[src/rtl/regfile_wb_scheduler_pkg.sv]
// Shared constants for the register-file writeback path: widths, special
// register indices and writeback requester indices.
package regfile_pkg;

  localparam int unsigned NUM_REQ = 3;
  localparam int unsigned DATA_W  = 32;
  localparam int unsigned ADDR_W  = 4;
  localparam int unsigned NREG    = 2 ** ADDR_W;

  localparam logic [3:0] REG_PC = 4'd15;
  localparam logic [3:0] REG_LR = 4'd14;

  localparam int unsigned REQ_ALU  = 0;
  localparam int unsigned REQ_LOAD = 1;
  localparam int unsigned REQ_LINK = 2;

  // Index width for a pool of n requesters (at least one bit).
  function automatic int unsigned idxWidth(input int unsigned n);
    return (n > 1) ? $clog2(n) : 1;
  endfunction

endpackage

[src/rtl/regfile_wb_scheduler_if.sv]
// Writeback request bus: NUM_REQ requesters, each with valid/dest/data, and
// one ready (grant) bit per requester back from the scheduler.
//   master : writeback source side (drives valid/dest/data, sees ready)
//   slave  : scheduler side
interface regfile_wb_scheduler_if #(
  parameter int unsigned NUM_REQ = regfile_pkg::NUM_REQ,
  parameter int unsigned DATA_W  = regfile_pkg::DATA_W,
  parameter int unsigned ADDR_W  = regfile_pkg::ADDR_W
);

  logic [NUM_REQ-1:0]             req_valid;
  logic [NUM_REQ-1:0][ADDR_W-1:0] req_dest;
  logic [NUM_REQ-1:0][DATA_W-1:0] req_data;
  logic [NUM_REQ-1:0]             req_ready;

  modport master (output req_valid, req_dest, req_data, input req_ready);
  modport slave  (input req_valid, req_dest, req_data, output req_ready);

endinterface

[src/rtl/regfile_wb_scheduler_rr_arbiter.sv]
// Round-robin arbiter. Searches req starting at ptr and grants the first
// set index; hold suppresses all grants.
//   req       : request vector
//   hold      : 1 = grant nothing
//   ptr       : search start index (0..NUM_REQ-1)
//   grant     : one-hot grant (combinational)
//   grant_idx : index of the granted requester (0 when none)
module rr_arbiter #(
  parameter int unsigned NUM_REQ = 3,
  parameter int unsigned PTR_W   = regfile_pkg::idxWidth(NUM_REQ)
) (
  input  logic [NUM_REQ-1:0] req,
  input  logic               hold,
  input  logic [PTR_W-1:0]   ptr,
  output logic [NUM_REQ-1:0] grant,
  output logic [PTR_W-1:0]   grant_idx
);

  logic             found;
  logic [PTR_W-1:0] idx;

  // Rotating priority search; the first hit from ptr wins.
  always_comb begin
    grant     = '0;
    grant_idx = '0;
    found     = 1'b0;
    idx       = '0;
    for (int unsigned k = 0; k < NUM_REQ; k++) begin
      idx = PTR_W'((32'(ptr) + k) % NUM_REQ);
      if (!hold && !found && req[idx]) begin
        grant[idx] = 1'b1;
        grant_idx  = idx;
        found      = 1'b1;
      end
    end
  end

endmodule

[src/rtl/regfile_wb_scheduler.sv]
// Shares the single register-file write port between the ALU, load and link
// writeback sources, and keeps a per-register busy scoreboard for RAW stalls.
//   clk, reset     : clock, async active-low reset
//   wbIf           : writeback request bus (valid/dest/data in, ready out)
//   wb_hold        : suppress grants this cycle
//   alloc_valid/alloc_dest : decode reserves a destination register
//   busy           : scoreboard, bit d = write to Rd pending
//   alloc_conflict : pulse, the previous alloc hit an already-busy register
//   rf_write_*     : registered register-file write port
module regfile_wb_scheduler
  import regfile_pkg::*;
#(
  parameter int unsigned NUM_REQ = regfile_pkg::NUM_REQ,
  parameter int unsigned DATA_W  = regfile_pkg::DATA_W,
  parameter int unsigned ADDR_W  = regfile_pkg::ADDR_W
) (
  input  logic                       clk,
  input  logic                       reset,
  regfile_wb_scheduler_if.slave      wbIf,
  input  logic                       wb_hold,
  input  logic                       alloc_valid,
  input  logic [ADDR_W-1:0]          alloc_dest,
  output logic [(2**ADDR_W)-1:0]     busy,
  output logic                       alloc_conflict,
  output logic                       rf_write_en,
  output logic [ADDR_W-1:0]          rf_write_dest,
  output logic [DATA_W-1:0]          rf_write_data,
  output logic                       rf_write_pc
);

  localparam int unsigned PTR_W   = idxWidth(NUM_REQ);
  localparam int unsigned NREG_L  = 2 ** ADDR_W;

  logic [PTR_W-1:0]   rrPtr;
  logic [PTR_W-1:0]   grantIdx;
  logic [NUM_REQ-1:0] grant;
  logic               grantAny;
  logic [ADDR_W-1:0]  grantDest;
  logic [NREG_L-1:0]  busyNext;
  logic               conflictNext;

  // Holding the arbiter while reset is low keeps every ready low in reset.
  rr_arbiter #(
    .NUM_REQ (NUM_REQ),
    .PTR_W   (PTR_W)
  ) uArb (
    .req       (wbIf.req_valid),
    .hold      (wb_hold | ~reset),
    .ptr       (rrPtr),
    .grant     (grant),
    .grant_idx (grantIdx)
  );

  assign wbIf.req_ready = grant;
  assign grantAny       = |grant;
  assign grantDest      = wbIf.req_dest[grantIdx];

  // Write port and round-robin pointer: a grant at this edge becomes the
  // register-file write during the next cycle.
  always_ff @(posedge clk or negedge reset) begin
    if (!reset) begin
      rf_write_en   <= 1'b0;
      rf_write_dest <= '0;
      rf_write_data <= '0;
      rf_write_pc   <= 1'b0;
      rrPtr         <= '0;
    end else begin
      rf_write_en <= grantAny;
      rf_write_pc <= grantAny && (grantDest == ADDR_W'(REG_PC));
      if (grantAny) begin
        rf_write_dest <= grantDest;
        rf_write_data <= wbIf.req_data[grantIdx];
        rrPtr         <= (grantIdx == PTR_W'(NUM_REQ - 1)) ? '0 : grantIdx + 1'b1;
      end
    end
  end

  // Scoreboard: clear on the committing write, then set on alloc so a new
  // producer of the same register wins over the retiring one.
  always_comb begin
    busyNext = busy;
    if (rf_write_en) begin
      busyNext[rf_write_dest] = 1'b0;
    end
    if (alloc_valid) begin
      busyNext[alloc_dest] = 1'b1;
    end
    conflictNext = alloc_valid && busy[alloc_dest] &&
                   !(rf_write_en && (rf_write_dest == alloc_dest));
  end

  always_ff @(posedge clk or negedge reset) begin
    if (!reset) begin
      busy           <= '0;
      alloc_conflict <= 1'b0;
    end else begin
      busy           <= busyNext;
      alloc_conflict <= conflictNext;
    end
  end

endmodule

[src/flat_wrapper.sv]
// flat-port wrapper written by rule: the top's interface ports become plain ports
module regfile_wb_scheduler_flat import regfile_pkg::*;
#(
  parameter int unsigned NUM_REQ = regfile_pkg::NUM_REQ,
  parameter int unsigned DATA_W  = regfile_pkg::DATA_W,
  parameter int unsigned ADDR_W  = regfile_pkg::ADDR_W
)
  (clk, reset, wb_hold, alloc_valid, alloc_dest, busy, alloc_conflict, rf_write_en, rf_write_dest, rf_write_data, rf_write_pc, wbIf_req_valid, wbIf_req_dest, wbIf_req_data, wbIf_req_ready);
  regfile_wb_scheduler_if #(.NUM_REQ(NUM_REQ), .DATA_W(DATA_W), .ADDR_W(ADDR_W)) wbIf_i ();
  input  logic clk;
  input  logic reset;
  input  logic wb_hold;
  input  logic alloc_valid;
  input  logic [ADDR_W-1:0] alloc_dest;
  output logic [(2**ADDR_W)-1:0] busy;
  output logic alloc_conflict;
  output logic rf_write_en;
  output logic [ADDR_W-1:0] rf_write_dest;
  output logic [DATA_W-1:0] rf_write_data;
  output logic rf_write_pc;
  input wire logic [$bits(wbIf_i.req_valid)-1:0] wbIf_req_valid;
  input wire logic [$bits(wbIf_i.req_dest)-1:0] wbIf_req_dest;
  input wire logic [$bits(wbIf_i.req_data)-1:0] wbIf_req_data;
  output wire logic [$bits(wbIf_i.req_ready)-1:0] wbIf_req_ready;
  assign wbIf_i.req_valid = wbIf_req_valid;
  assign wbIf_i.req_dest = wbIf_req_dest;
  assign wbIf_i.req_data = wbIf_req_data;
  assign wbIf_req_ready = wbIf_i.req_ready;
  regfile_wb_scheduler #(.NUM_REQ(NUM_REQ), .DATA_W(DATA_W), .ADDR_W(ADDR_W)) u_core (.clk(clk), .reset(reset), .wbIf(wbIf_i), .wb_hold(wb_hold), .alloc_valid(alloc_valid), .alloc_dest(alloc_dest), .busy(busy), .alloc_conflict(alloc_conflict), .rf_write_en(rf_write_en), .rf_write_dest(rf_write_dest), .rf_write_data(rf_write_data), .rf_write_pc(rf_write_pc));
endmodule
[config.mk]
export PLATFORM = ihp-sg13g2
export DESIGN_NAME = regfile_wb_scheduler_flat
export DESIGN_NICKNAME = d
export VERILOG_FILES = /design/src/rtl/regfile_wb_scheduler_pkg.sv /design/src/rtl/regfile_wb_scheduler_if.sv /design/src/rtl/regfile_wb_scheduler_rr_arbiter.sv /design/src/rtl/regfile_wb_scheduler.sv /design/src/flat_wrapper.sv
export SDC_FILE = /design/constraint.sdc
export NUM_CORES = 1
export LEC_CHECK = 0
export ABC_CLOCK_PERIOD_IN_PS = 1500
export BUFFER_PORTS_ARGS = -buffer_cell sg13g2_buf_2
export CAP_MARGIN = 25
export CORE_MARGIN = 20
export CORE_UTILIZATION = 33
export DETAILED_ROUTE_END_ITERATION = 10
export SYNTH_ARGS = -nofsm -noshare
export SYNTH_HDL_FRONTEND = slang
export SYNTH_SLANG_ARGS = --single-unit
[constraint.sdc]
create_clock -name clk -period 1.5 [get_ports clk]
set_clock_uncertainty 0.1 [all_clocks]
set_input_delay 0.15 -clock clk [delete_from_list [all_inputs] [get_ports clk]]
set_output_delay 0.15 -clock clk [all_outputs]
set_load 0.02 [all_outputs]
Word level (Yosys, flattened, before mapping). Index checks and enable logic that the tools add are counted.

Bitwise logic cells: 7. Add/subtract/negate cells: 3. Multiplexer cells: 33. $lt $le $gt $ge: 11. Reductions and logical operators: 19. Div/mod/pow operators: 3. Eq/ne operators: 3.

Operators with widths (number): $bmux W32 S2 (1); $mod A32 B2 Y32 const B (2); $mod A2 B2 Y32 const B (1); $mux W16 (2); $mux W32 (1); $and A16 B16 Y16 (1); $not A16 Y16 (1); $or A16 B16 Y16 (1); $logic_and A1 B1 Y1 (14); $lt A2 B3 Y1 const B (4); $mux W1 (11); $lt A4 B5 Y1 const B (2); $mux W3 (3); $bmux W4 S2 (1); $demux W1 S4 (2); $ge A4 B1 Y1 const B (2); $mux W2 (4); $bmux W1 S2 (3); $demux W1 S2 (3); $ge A2 B1 Y1 const B (3); $or A3 B3 Y3 (2); $bmux W1 S4 (1); $eq A4 B4 Y1 (1); $eq A4 B4 Y1 const B (1); 9 further kinds (12).

Logic and storage cells: 86. Register bits: 57. Input bits: 119. Output and inout bits: 58.

Depth between registers and ports, before layout. Gate-level depths: netlist of the first run.

Word-level depth: 17. Mapped depth: 9. Gate-level depth less buffers: 5.

Cells and area by module. Synthesis of the first run repeated with hierarchy kept, for this count alone.

Cell total of the unflattened synthesis: 319. Area total of the unflattened synthesis: 5714.0 um2.

By module, submodules not included: regfile_wb_scheduler (times used 1, sequential area each 2792.4 um2, area an instance 5559.8 um2, cells an instance 302); rr_arbiter (times used 1, sequential area each 0.0 um2, area an instance 154.2 um2, cells an instance 17).

Worst setup path before layout of the first run. Ideal clock, no wire load.

Path kind: register to register. Start: register u_core.rrPtr[1]. End: register u_core.rf_write_pc. Path buffers: 3. Arrival: 927 ps. Cell stages (with the launch flop): 8. Slack: 334 ps. Clock period less this slack: 1166 ps. Library setup time: 139 ps. Data required time: 1261 ps. Cell sequence: dfrbpq_1 buf_8 nor2b_1 a221oi_1 buf_1 buf_1 a21oi_1 a221oi_1.

Elaborated cells between the ends (all ways): 48. Classes of those cells: add/sub: 2; div: 3; order compare: 6; eq/ne: 1; mux: 22; bitwise: 2; reduce/logical: 12.

RTL lines: from (decl) (line regfile_wb_scheduler.sv:34) `logic [PTR_W-1:0] rrPtr;`; from (signal assigned) (line regfile_wb_scheduler.sv:73) `rrPtr <= (grantIdx == PTR_W'(NUM_REQ - 1)) ? '0 : grantIdx + 1'b1;`; branches (longest 12 deep; another with $mod A32 B2 Y32); $mux W3 * (line regfile_wb_scheduler_rr_arbiter.sv:30) `if (!hold && !found && req[idx]) begin`; named net wbIf_req_ready[0] (line flat_wrapper.sv:24) `output wire logic [$bits(wbIf_i.req_ready)-1:0] wbIf_req_ready;`; $reduce_or A3 Y1 * (line regfile_wb_scheduler.sv:55) `assign grantAny = |grant;`; $logic_and A1 B1 Y1 * (line regfile_wb_scheduler.sv:69) `rf_write_pc <= grantAny && (grantDest == ADDR_W'(REG_PC));`; to (signal assigned) (line regfile_wb_scheduler.sv:69); to (decl) (line regfile_wb_scheduler.sv:28) `output logic rf_write_pc`.

Mark *: on every way through the listed nets, which the timed path passes. The select of a mux whose other input is x is not followed. A chain may end at the register's enable or synchronous reset.

Worst setup path in the final report of the first run.
Start: register u_core.rrPtr[1]. End: output port wbIf_req_ready[0].

Cells in the longest elaborated chain, start to end: 13. Elaborated cells between the ends (all ways): 40. Classes of those cells: add/sub: 2; div: 3; order compare: 6; mux: 17; bitwise: 2; reduce/logical: 10.

RTL lines (line): branches (longest 12 deep; another with $mod A32 B2 Y32); $mux W3 * (regfile_wb_scheduler_rr_arbiter.sv:30); to (decl) (flat_wrapper.sv:24).

Mark *: on every way between the ends. The select of a mux whose other input is x is not followed.

==> results.md, run 1 <==
* Iteration-0 DRC Markers at 230
* Req. time, crit path at 1.25 ns
* Synth top area cells: dfrbpq_1 48%, o21ai_1 17%, nand2b_1 7.2%
* Fin crit share at 0.965
* Hold wc startpoint: wbIf_req_data[69]
* Area of the multi-input gates at 2660 um2
* Synth top area share at 0.482
* Largest buffer count on any clock path at 2
* Initial antenna violation count at 0
* Clk sinks at 57
* Failing checks: hold timing, fanout limit
* Via-per-instance ratio at 5.73
* IO buf count at 176
* Setup WS post-layout at 0.0530 ns
* Sequential power share at 0.490
* Top-count cell post-synth: o21ai_1
* Switching Fraction at 0.287
* VDD IR-drop max at 6.87 mV
* Hold Path Class: in2reg
* Non-Filler Instances at 712
* Metal3 Use GR at 0.135
* Util after Layout at 0.585
* Worst-Skew Late Latency at 0.33 ns
* Critical Path Most Common Cell: buf_2
* Crit end category: primary output
* Via count at 4079
* Cts bufs inserted at 17
* Die ar. at 29700 um2
* Pins over their fanout limit at 1
* Yosys top cell by area: dfrbpq_1
* Layout fillers at 894
* Distinct cells, synth at 26
* Antenna Nets Post-Route at 0
* Layout net count at 826
* GPL Wtd Cong at 0.609
* Worst Path Arrival at 1.20 ns
* Seq/Total Area, Yosys at 0.482
* GR Overflow Total at 0
* Fin crit period at 1.45 ns
* Pre-CTS setup slack at 0.101 ns
* Status: finished with violations
* TNS Setup at 0 ns
* RSZ-0062 raised after global routing: true
* CP peak stage delay at 0.21 ns
* Primary FF master, synth: dfrbpq_1
* Boundary pin count at 177
* Total Wirelength at 21200 um
* Mean post-synth cell area at 15.7 um2
* Final setup viols at 0
* GRT Max-Usage Layer: Metal2
* Critical path origin: u_core.rrPtr[1]
* Worst-path cell with the longest stage delay: dfrbpq_2
* Clk root buf: buf_4
* Layout cell share with drive strength beyond 1 at 0.305
* Flops & latches, synth at 57
* PD cells at 658 nW/um2
* Starting Density at 0.341
* Wirelength per Cell at 29.8 um
* Final hold slack at -0.000787 ns
* Clk slew on worst S/H paths at 0.03 ns
* Top Family by Delay on Critical Path: buffers and inverters
* Worst setup SP type: flip-flop
* ANT cells at 0
* Reg2Reg Launch Point: u_core.rrPtr[1]
* Slew headroom at 0.847
* FP Rows at 34
* Fmax achieved at 691 MHz
* P_sw at 1.88 mW
* Reg-to-reg slack, setup at 0.08 ns
* Drt first pass iters at 4
* Max FO, Critical Path at 7
* Cell Int Power at 4.65 mW
* Largest net degree at the start of global routing at 17
* Sequential Area at 2800 um2
* CTS tree: built
* YS warnings at 1
* Combinational share of power at 0.315
* Post-Syn Area at 5790 um2
* Die Wd at 172 um
* Max-slew violations at 0
* Detail Placement HPWL at 14100 um
* Post-route DRC at 0
* Post-synth top cells: 106 x o21ai_1, 57 x dfrbpq_1, 51 x nand2_1
* Global Route Usage Sum at 0.0953
* Global routing usage on Metal2 at 0.253
* Critical path cell sequence: buf_2 > nor2b_1 > a221oi_1 > buf_2 > buf_4 > buf_8
* Synth Instances at 368
* Core area at 17000 um2
* Worst slew pin tran at 0.384 ns
* Final hold violations at 1
* Area growth syn-to-layout at 71.4%
* Leak Pwr at 538 nW
* Global-route Metal4 utilization at 0.00728
* Global-route wire length before repair at 30500 um
* Worst Setup Path Type: reg2out
* Vias in the first global route at 4184
* Die Span Y at 172 um
* Clock power share at 0.195
* # Taps at 0
* Maximum Capacitance Violations at 0
* Buffers plus inverters on the worst setup path at 4
* Placed insts at 570
* Synthesized Nets at 487
* H-tree levels at 4
tightest hold or removal path, cell delays in order:
cell and delay [ns]:
buf_2 0.06, nand2b_1 0.08, o21ai_1 0.05, o21ai_1 0.06
power groups by stage:
stage	combinational [mW]	clock, mW	sequential [mW]
after detailed placement	1.78	0	3.21
after global routing	2.21	1.37	3.25
after global placement	1.76	0	3.20
after CTS	1.99	1.29	3.21
after floorplan	0.675	0	3.47
final	2.06	1.27	3.20
flip-flops by register name (all words and copies together) (netlist names):
register               flops
u_core.rf_write_dest       4
u_core.rf_write_data      32
u_core.rf_write_en         1
u_core.rf_write_pc         1
u_core.busy               16
u_core.rrPtr               2
u_core.alloc_conflict      1
routing by layer:
layer,share of wire,wire (um)
Metal5,0,0
Metal4,0.063,1330
Metal3,0.40,8400
Metal2,0.54,11500
per-stage QoR:
stage	power [mW]	instance area, um2
after floorplan	4.15	5790
after global placement	4.95	7540
after detailed placement	5.00	7540
after CTS	6.49	9850
after global routing	6.83	9930
final	6.53	9930
final cells by class:
cell class	count	area share
Inverter	4	0.00219
Multi-Input combinational cell	282	0.268
Clock inverter	7	0.00384
Sequential cell	57	0.282
Timing Repair Buffer	345	0.404
Clock buffer	17	0.0395
logic make-up (layout without fill, tap and decap cells):
logic type	count (synthesis)	after routing	synth area share
XOR/XNOR	5	5	0.0125
AO/OA/AOI/OAI	150	150	0.239
multiplexers	4	4	0.0263
buffers and inverters	29	373	0.0586
flip-flops	57	57	0.482
AND/OR/NAND/NOR	123	123	0.181
what timing repair did:
action | CTS | global route
gates cloned | 0 | 0
hold buffers | 113 | 1
setup buffers | 3 | 4
hold endpoints to repair | 46 | 1
pin swaps | 1 | 2
endpoints found under the setup margin | 2 | 19
gates resized for setup | 5 | 12
placed cells by master, fill, tap and decap left out, drive strengths merged:
cell type	count
a21o	1
a21oi	38
a221oi	3
a22oi	2
and3	2
and4	1
buf	251
dfrbpq	57
dlygate4sd3	111
inv	11
mux4	4
nand2	51
nand2b	46
nand3	6
nand3b	2
nand4	2
nor2	1
nor2b	6
nor3	1
o21ai	106
or2	5
xnor2	2
xor2	3
path summary, 6_finish.rpt:
path                       depth (start not counted)                  endpoint
min                                                4   u_core.rf_write_data[5]
max reg2reg                                        8   u_core.rf_write_data[7]
max in group asynchronous                          4            u_core.busy[9]
max                                                6         wbIf_req_ready[0]
min reg2reg                                        2  u_core.rf_write_data[22]
min in group asynchronous                          2           u_core.rrPtr[0]
Power figures use the tool's default switching activity.
==> run 2, diff against run 1 <==
--- a/config.mk
+++ b/config.mk
@@ -5,12 +5,14 @@
 export SDC_FILE = /design/constraint.sdc
 export NUM_CORES = 1
 export LEC_CHECK = 0
+export ABC_AREA = 1
 export ABC_CLOCK_PERIOD_IN_PS = 1500
 export BUFFER_PORTS_ARGS = -buffer_cell sg13g2_buf_2
 export CAP_MARGIN = 25
 export CORE_MARGIN = 20
-export CORE_UTILIZATION = 33
+export CORE_UTILIZATION = 40
 export DETAILED_ROUTE_END_ITERATION = 10
+export PLACE_DENSITY = 0.68
 export SYNTH_ARGS = -nofsm -noshare
 export SYNTH_HDL_FRONTEND = slang
 export SYNTH_SLANG_ARGS = --single-unit
==> results.md, run 2 <==
* Synth top area cells: dfrbpq_1 42%, inv_1 10%, o21ai_1 10% (was dfrbpq_1 48%, o21ai_1 17%, nand2b_1 7.2%)
* Distinct cells, synth at 24 (was 26)
* RSZ-0062 raised after global routing: true (unchanged)
* Detail Placement HPWL at 15200 um (was 14100 um)
* Layout Cell Area excl Fill at 11600 um2 (was 9930 um2)
* Worst-Skew Late Latency at 0.33 ns (about the same)
* GR Overflow Total at 0 (unchanged)
* Global-route wire length before repair at 35200 um (was 30500 um)
* Post-route DRC at 0 (unchanged)
* IO buf count at 176 (unchanged)
* Setup WS post-layout at -0.257 ns (was 0.0530 ns)
* Synth Instances at 497 (was 368)
* Worst Path Arrival at 1.86 ns (was 1.20 ns)
* Initial antenna violation count at 0 (unchanged)
* Final setup viols at 43 (was 0)
* Clk sinks at 57 (unchanged)
* Max-slew violations at 0 (unchanged)
* ANT cells at 0 (unchanged)
* H-tree levels at 4 (unchanged)
* Core area at 16000 um2 (was 17000 um2)
* Failing checks: fanout limit, setup timing (was hold timing, fanout limit)
* Mean post-synth cell area at 13.3 um2 (was 15.7 um2)
* Critical path origin: u_core.rrPtr[0] (was u_core.rrPtr[1])
* Layout net count at 980 (was 826)
* Overall Power at 9.93 mW (was 6.53 mW)
* Flops & latches, synth at 57 (unchanged)
* Fmax achieved at 569 MHz (was 691 MHz)
* Pins over their fanout limit at 1 (unchanged)
* Final hold violations at 0 (was 1)
* Cts bufs inserted at 17 (unchanged)
* Slew headroom at 0.893 (was 0.847)
* Drt first pass iters at 4 (unchanged)
* Metal3 Wirelength at 9980 um (was 8400 um)
* Iteration-0 DRC Markers at 328 (was 230)
* Metal2 wire length at 12300 um (was 11500 um)
* Maximum Capacitance Violations at 0 (unchanged)
* Synthesized Nets at 616 (was 487)
* Die Wd at 168 um (was 172 um)
* Commonest non-fill, non-tap cell in the layout: buf_2 (unchanged)
* GPL Wtd Cong at 0.619 (was 0.609)
* Reg2Reg Launch Point: u_core.rrPtr[0] (was u_core.rrPtr[1])
* Clk slew on worst S/H paths at 0.03 ns (about the same)
* Via count at 5034 (was 4079)
* Max FO, Critical Path at 5 (was 7)
* Largest net degree at the start of global routing at 17 (unchanged)
* Top reg by flops: u_core.rf_write_data (unchanged)
* VDD IR-drop max at 9.24 mV (was 6.87 mV)
* Post-synth top cells: 127 x inv_1, 75 x o21ai_1, 59 x nand3_1 (was 106 x o21ai_1, 57 x dfrbpq_1, 51 x nand2_1)
* Max reg flops at 32 (unchanged)
* Synth top area share at 0.424 (was 0.482)
* Commonest non-fill, non-tap cells in the layout: 188 x buf_2, 132 x inv_1, 96 x dlygate4sd3_1, 75 x o21ai_1, 59 x nand3_1 (was 183 x buf_2, 111 x dlygate4sd3_1, 106 x o21ai_1, 55 x dfrbpq_1, 50 x nand2_1)
* YS warnings at 1 (unchanged)
* Boundary pin count at 177 (unchanged)
* Length of routed Metal4 wiring at 1910 um (was 1330 um)
* Top-count cell post-synth: inv_1 (was o21ai_1)
* Post-Syn Area at 6590 um2 (was 5790 um2)
* Worst slew pin tran at 0.268 ns (was 0.384 ns)
* Die Span Y at 168 um (was 172 um)
* Die ar. at 28300 um2 (was 29700 um2)
* Starting Density at 0.412 (was 0.341)
* Regs by FF count: u_core.rf_write_data: 32 flops, u_core.busy: 16 flops, u_core.rf_write_dest: 4 flops (unchanged)
* Status: finished with violations (unchanged)
* Crit end category: flip-flop (was primary output)
* Worst setup SP type: flip-flop (unchanged)
* Final hold slack at 0.0183 ns (was -0.000787 ns)
* Dpl cell area at 8520 um2 (was 7540 um2)
* Worst Setup Path Type: reg2reg (was reg2out)
* Clk root buf: buf_4 (unchanged)
* Primary FF master, synth: dfrbpq_1 (unchanged)
* Layout cell share with drive strength beyond 1 at 0.351 (was 0.305)
* CTS tree: built (unchanged)
* Area growth syn-to-layout at 76.4% (was 71.4%)
* Seq/Total Area, Yosys at 0.424 (was 0.482)
* Antenna Nets Post-Route at 0 (unchanged)
* FP Rows at 33 (was 34)
* Fin crit period at 1.76 ns (was 1.45 ns)
* Yosys top cell by area: dfrbpq_1 (unchanged)
* Leak Pwr at 420 nW (was 538 nW)
* Global Route Usage Sum at 0.111 (was 0.0953)
* Vias in the first global route at 4950 (was 4184)
* PD cells at 854 nW/um2 (was 658 nW/um2)
* Total Wirelength at 24300 um (was 21200 um)
* TNS Setup at -8.36 ns (was 0 ns)
* Hold wc startpoint: wbIf_req_data[57] (was wbIf_req_data[69])
* Wirelength per Cell at 28.1 um (was 29.8 um)
* Hold Path Class: in2reg (unchanged)
* Req. time, crit path at 1.60 ns (was 1.25 ns)
* Largest buffer count on any clock path at 2 (unchanged)
* # Taps at 0 (unchanged)
* Fin crit share at 1.17 (was 0.965)
* Via-per-instance ratio at 5.81 (was 5.73)
-- run 2: changes by cell type after synthesis, sizes merged, moves of 20 or more --
cell and delta:
inv +124, nand3 +53, a21oi -37, a22oi +32, o21ai -31, nor2 +20
-- run 2: final timing paths --
| path | to | slack [ns] | cells past startpoint |
|---|---|---|---|
| max | u_core.rf_write_data[7] | -0.26 | 15 |
| max in group asynchronous | u_core.rf_write_data[31] | 0.51 | 5 |
| min reg2reg | u_core.rf_write_data[17] | 0.19 | 2 |
| min | u_core.rf_write_data[25] | 0.02 | 5 |
| max reg2reg | u_core.rf_write_data[7] | -0.26 | 15 |
| min in group asynchronous | u_core.rf_write_dest[3] | 0.05 | 2 |
-- run 2: cell families (layout without fill, tap and decap cells) --
logic type,Yosys count,in the layout,share of synthesized area
compound gates,114,114,0.169
buf+inv,152,521,0.157
xor+xnor,4,4,0.00881
flops,57,57,0.424
simple gates,170,170,0.241
-- run 2: layout make-up --
cell class	count	area, um2
Inverter	128	702
Fill cell	633	4360
Multi-Input combinational cell	288	2870
Sequential cell	57	2800
Timing Repair Buffer	369	4820
Clock buffer	17	392
Clock inverter	7	38.1
-- run 2: layer usage --
layer / GRT usage / share of wire / vias to the layer above
Metal1: - / - / 2373
Metal4: 0.00983 / 0.078 / 4
Metal5: 0.00199 / 0.0051 / -
Metal3: 0.162 / 0.41 / 300
Metal2: 0.286 / 0.51 / 2357
-- run 2: repair_timing --
action                                  CTS  global route
endpoints found under the hold margin    43             1
setup buffers                            29            18
gates cloned                              0             0
endpoints found under the setup margin   43            43
pin swaps                                15            41
hold buffers                             94             2
resized for setup                        52            45
-- run 2: per-stage QoR --
stage | cells | utilization | worst slack [ns]
floorplan | 497 | - | 0.0429
global placement | 709 | 0.533 | -0.0597
detailed placement | 709 | 0.533 | -0.150
CTS | 851 | 0.691 | -0.209
global route | 866 | 0.727 | -0.384
finish | 866 | 0.727 | -0.257
-- run 2: power breakdown --
part           internal (mW)  switching, mW
clock                  0.815          0.472
sequential              3.06          0.342
combinational           2.79           2.44
-- run 2: critical path, cell delays in order, from the launching register on --
cell and delay (ns):
dfrbpq_2 0.23, xor2_1 0.15, buf_1 0.10, nor2_2 0.04, nor3_2 0.11, buf_2 0.12
nand3_1 0.09, nand3_1 0.09, buf_2 0.10, buf_2 0.08, buf_8 0.08, buf_4 0.09
buf_1 0.07, a22oi_1 0.06, nand3_1 0.06, o21ai_1 0.06
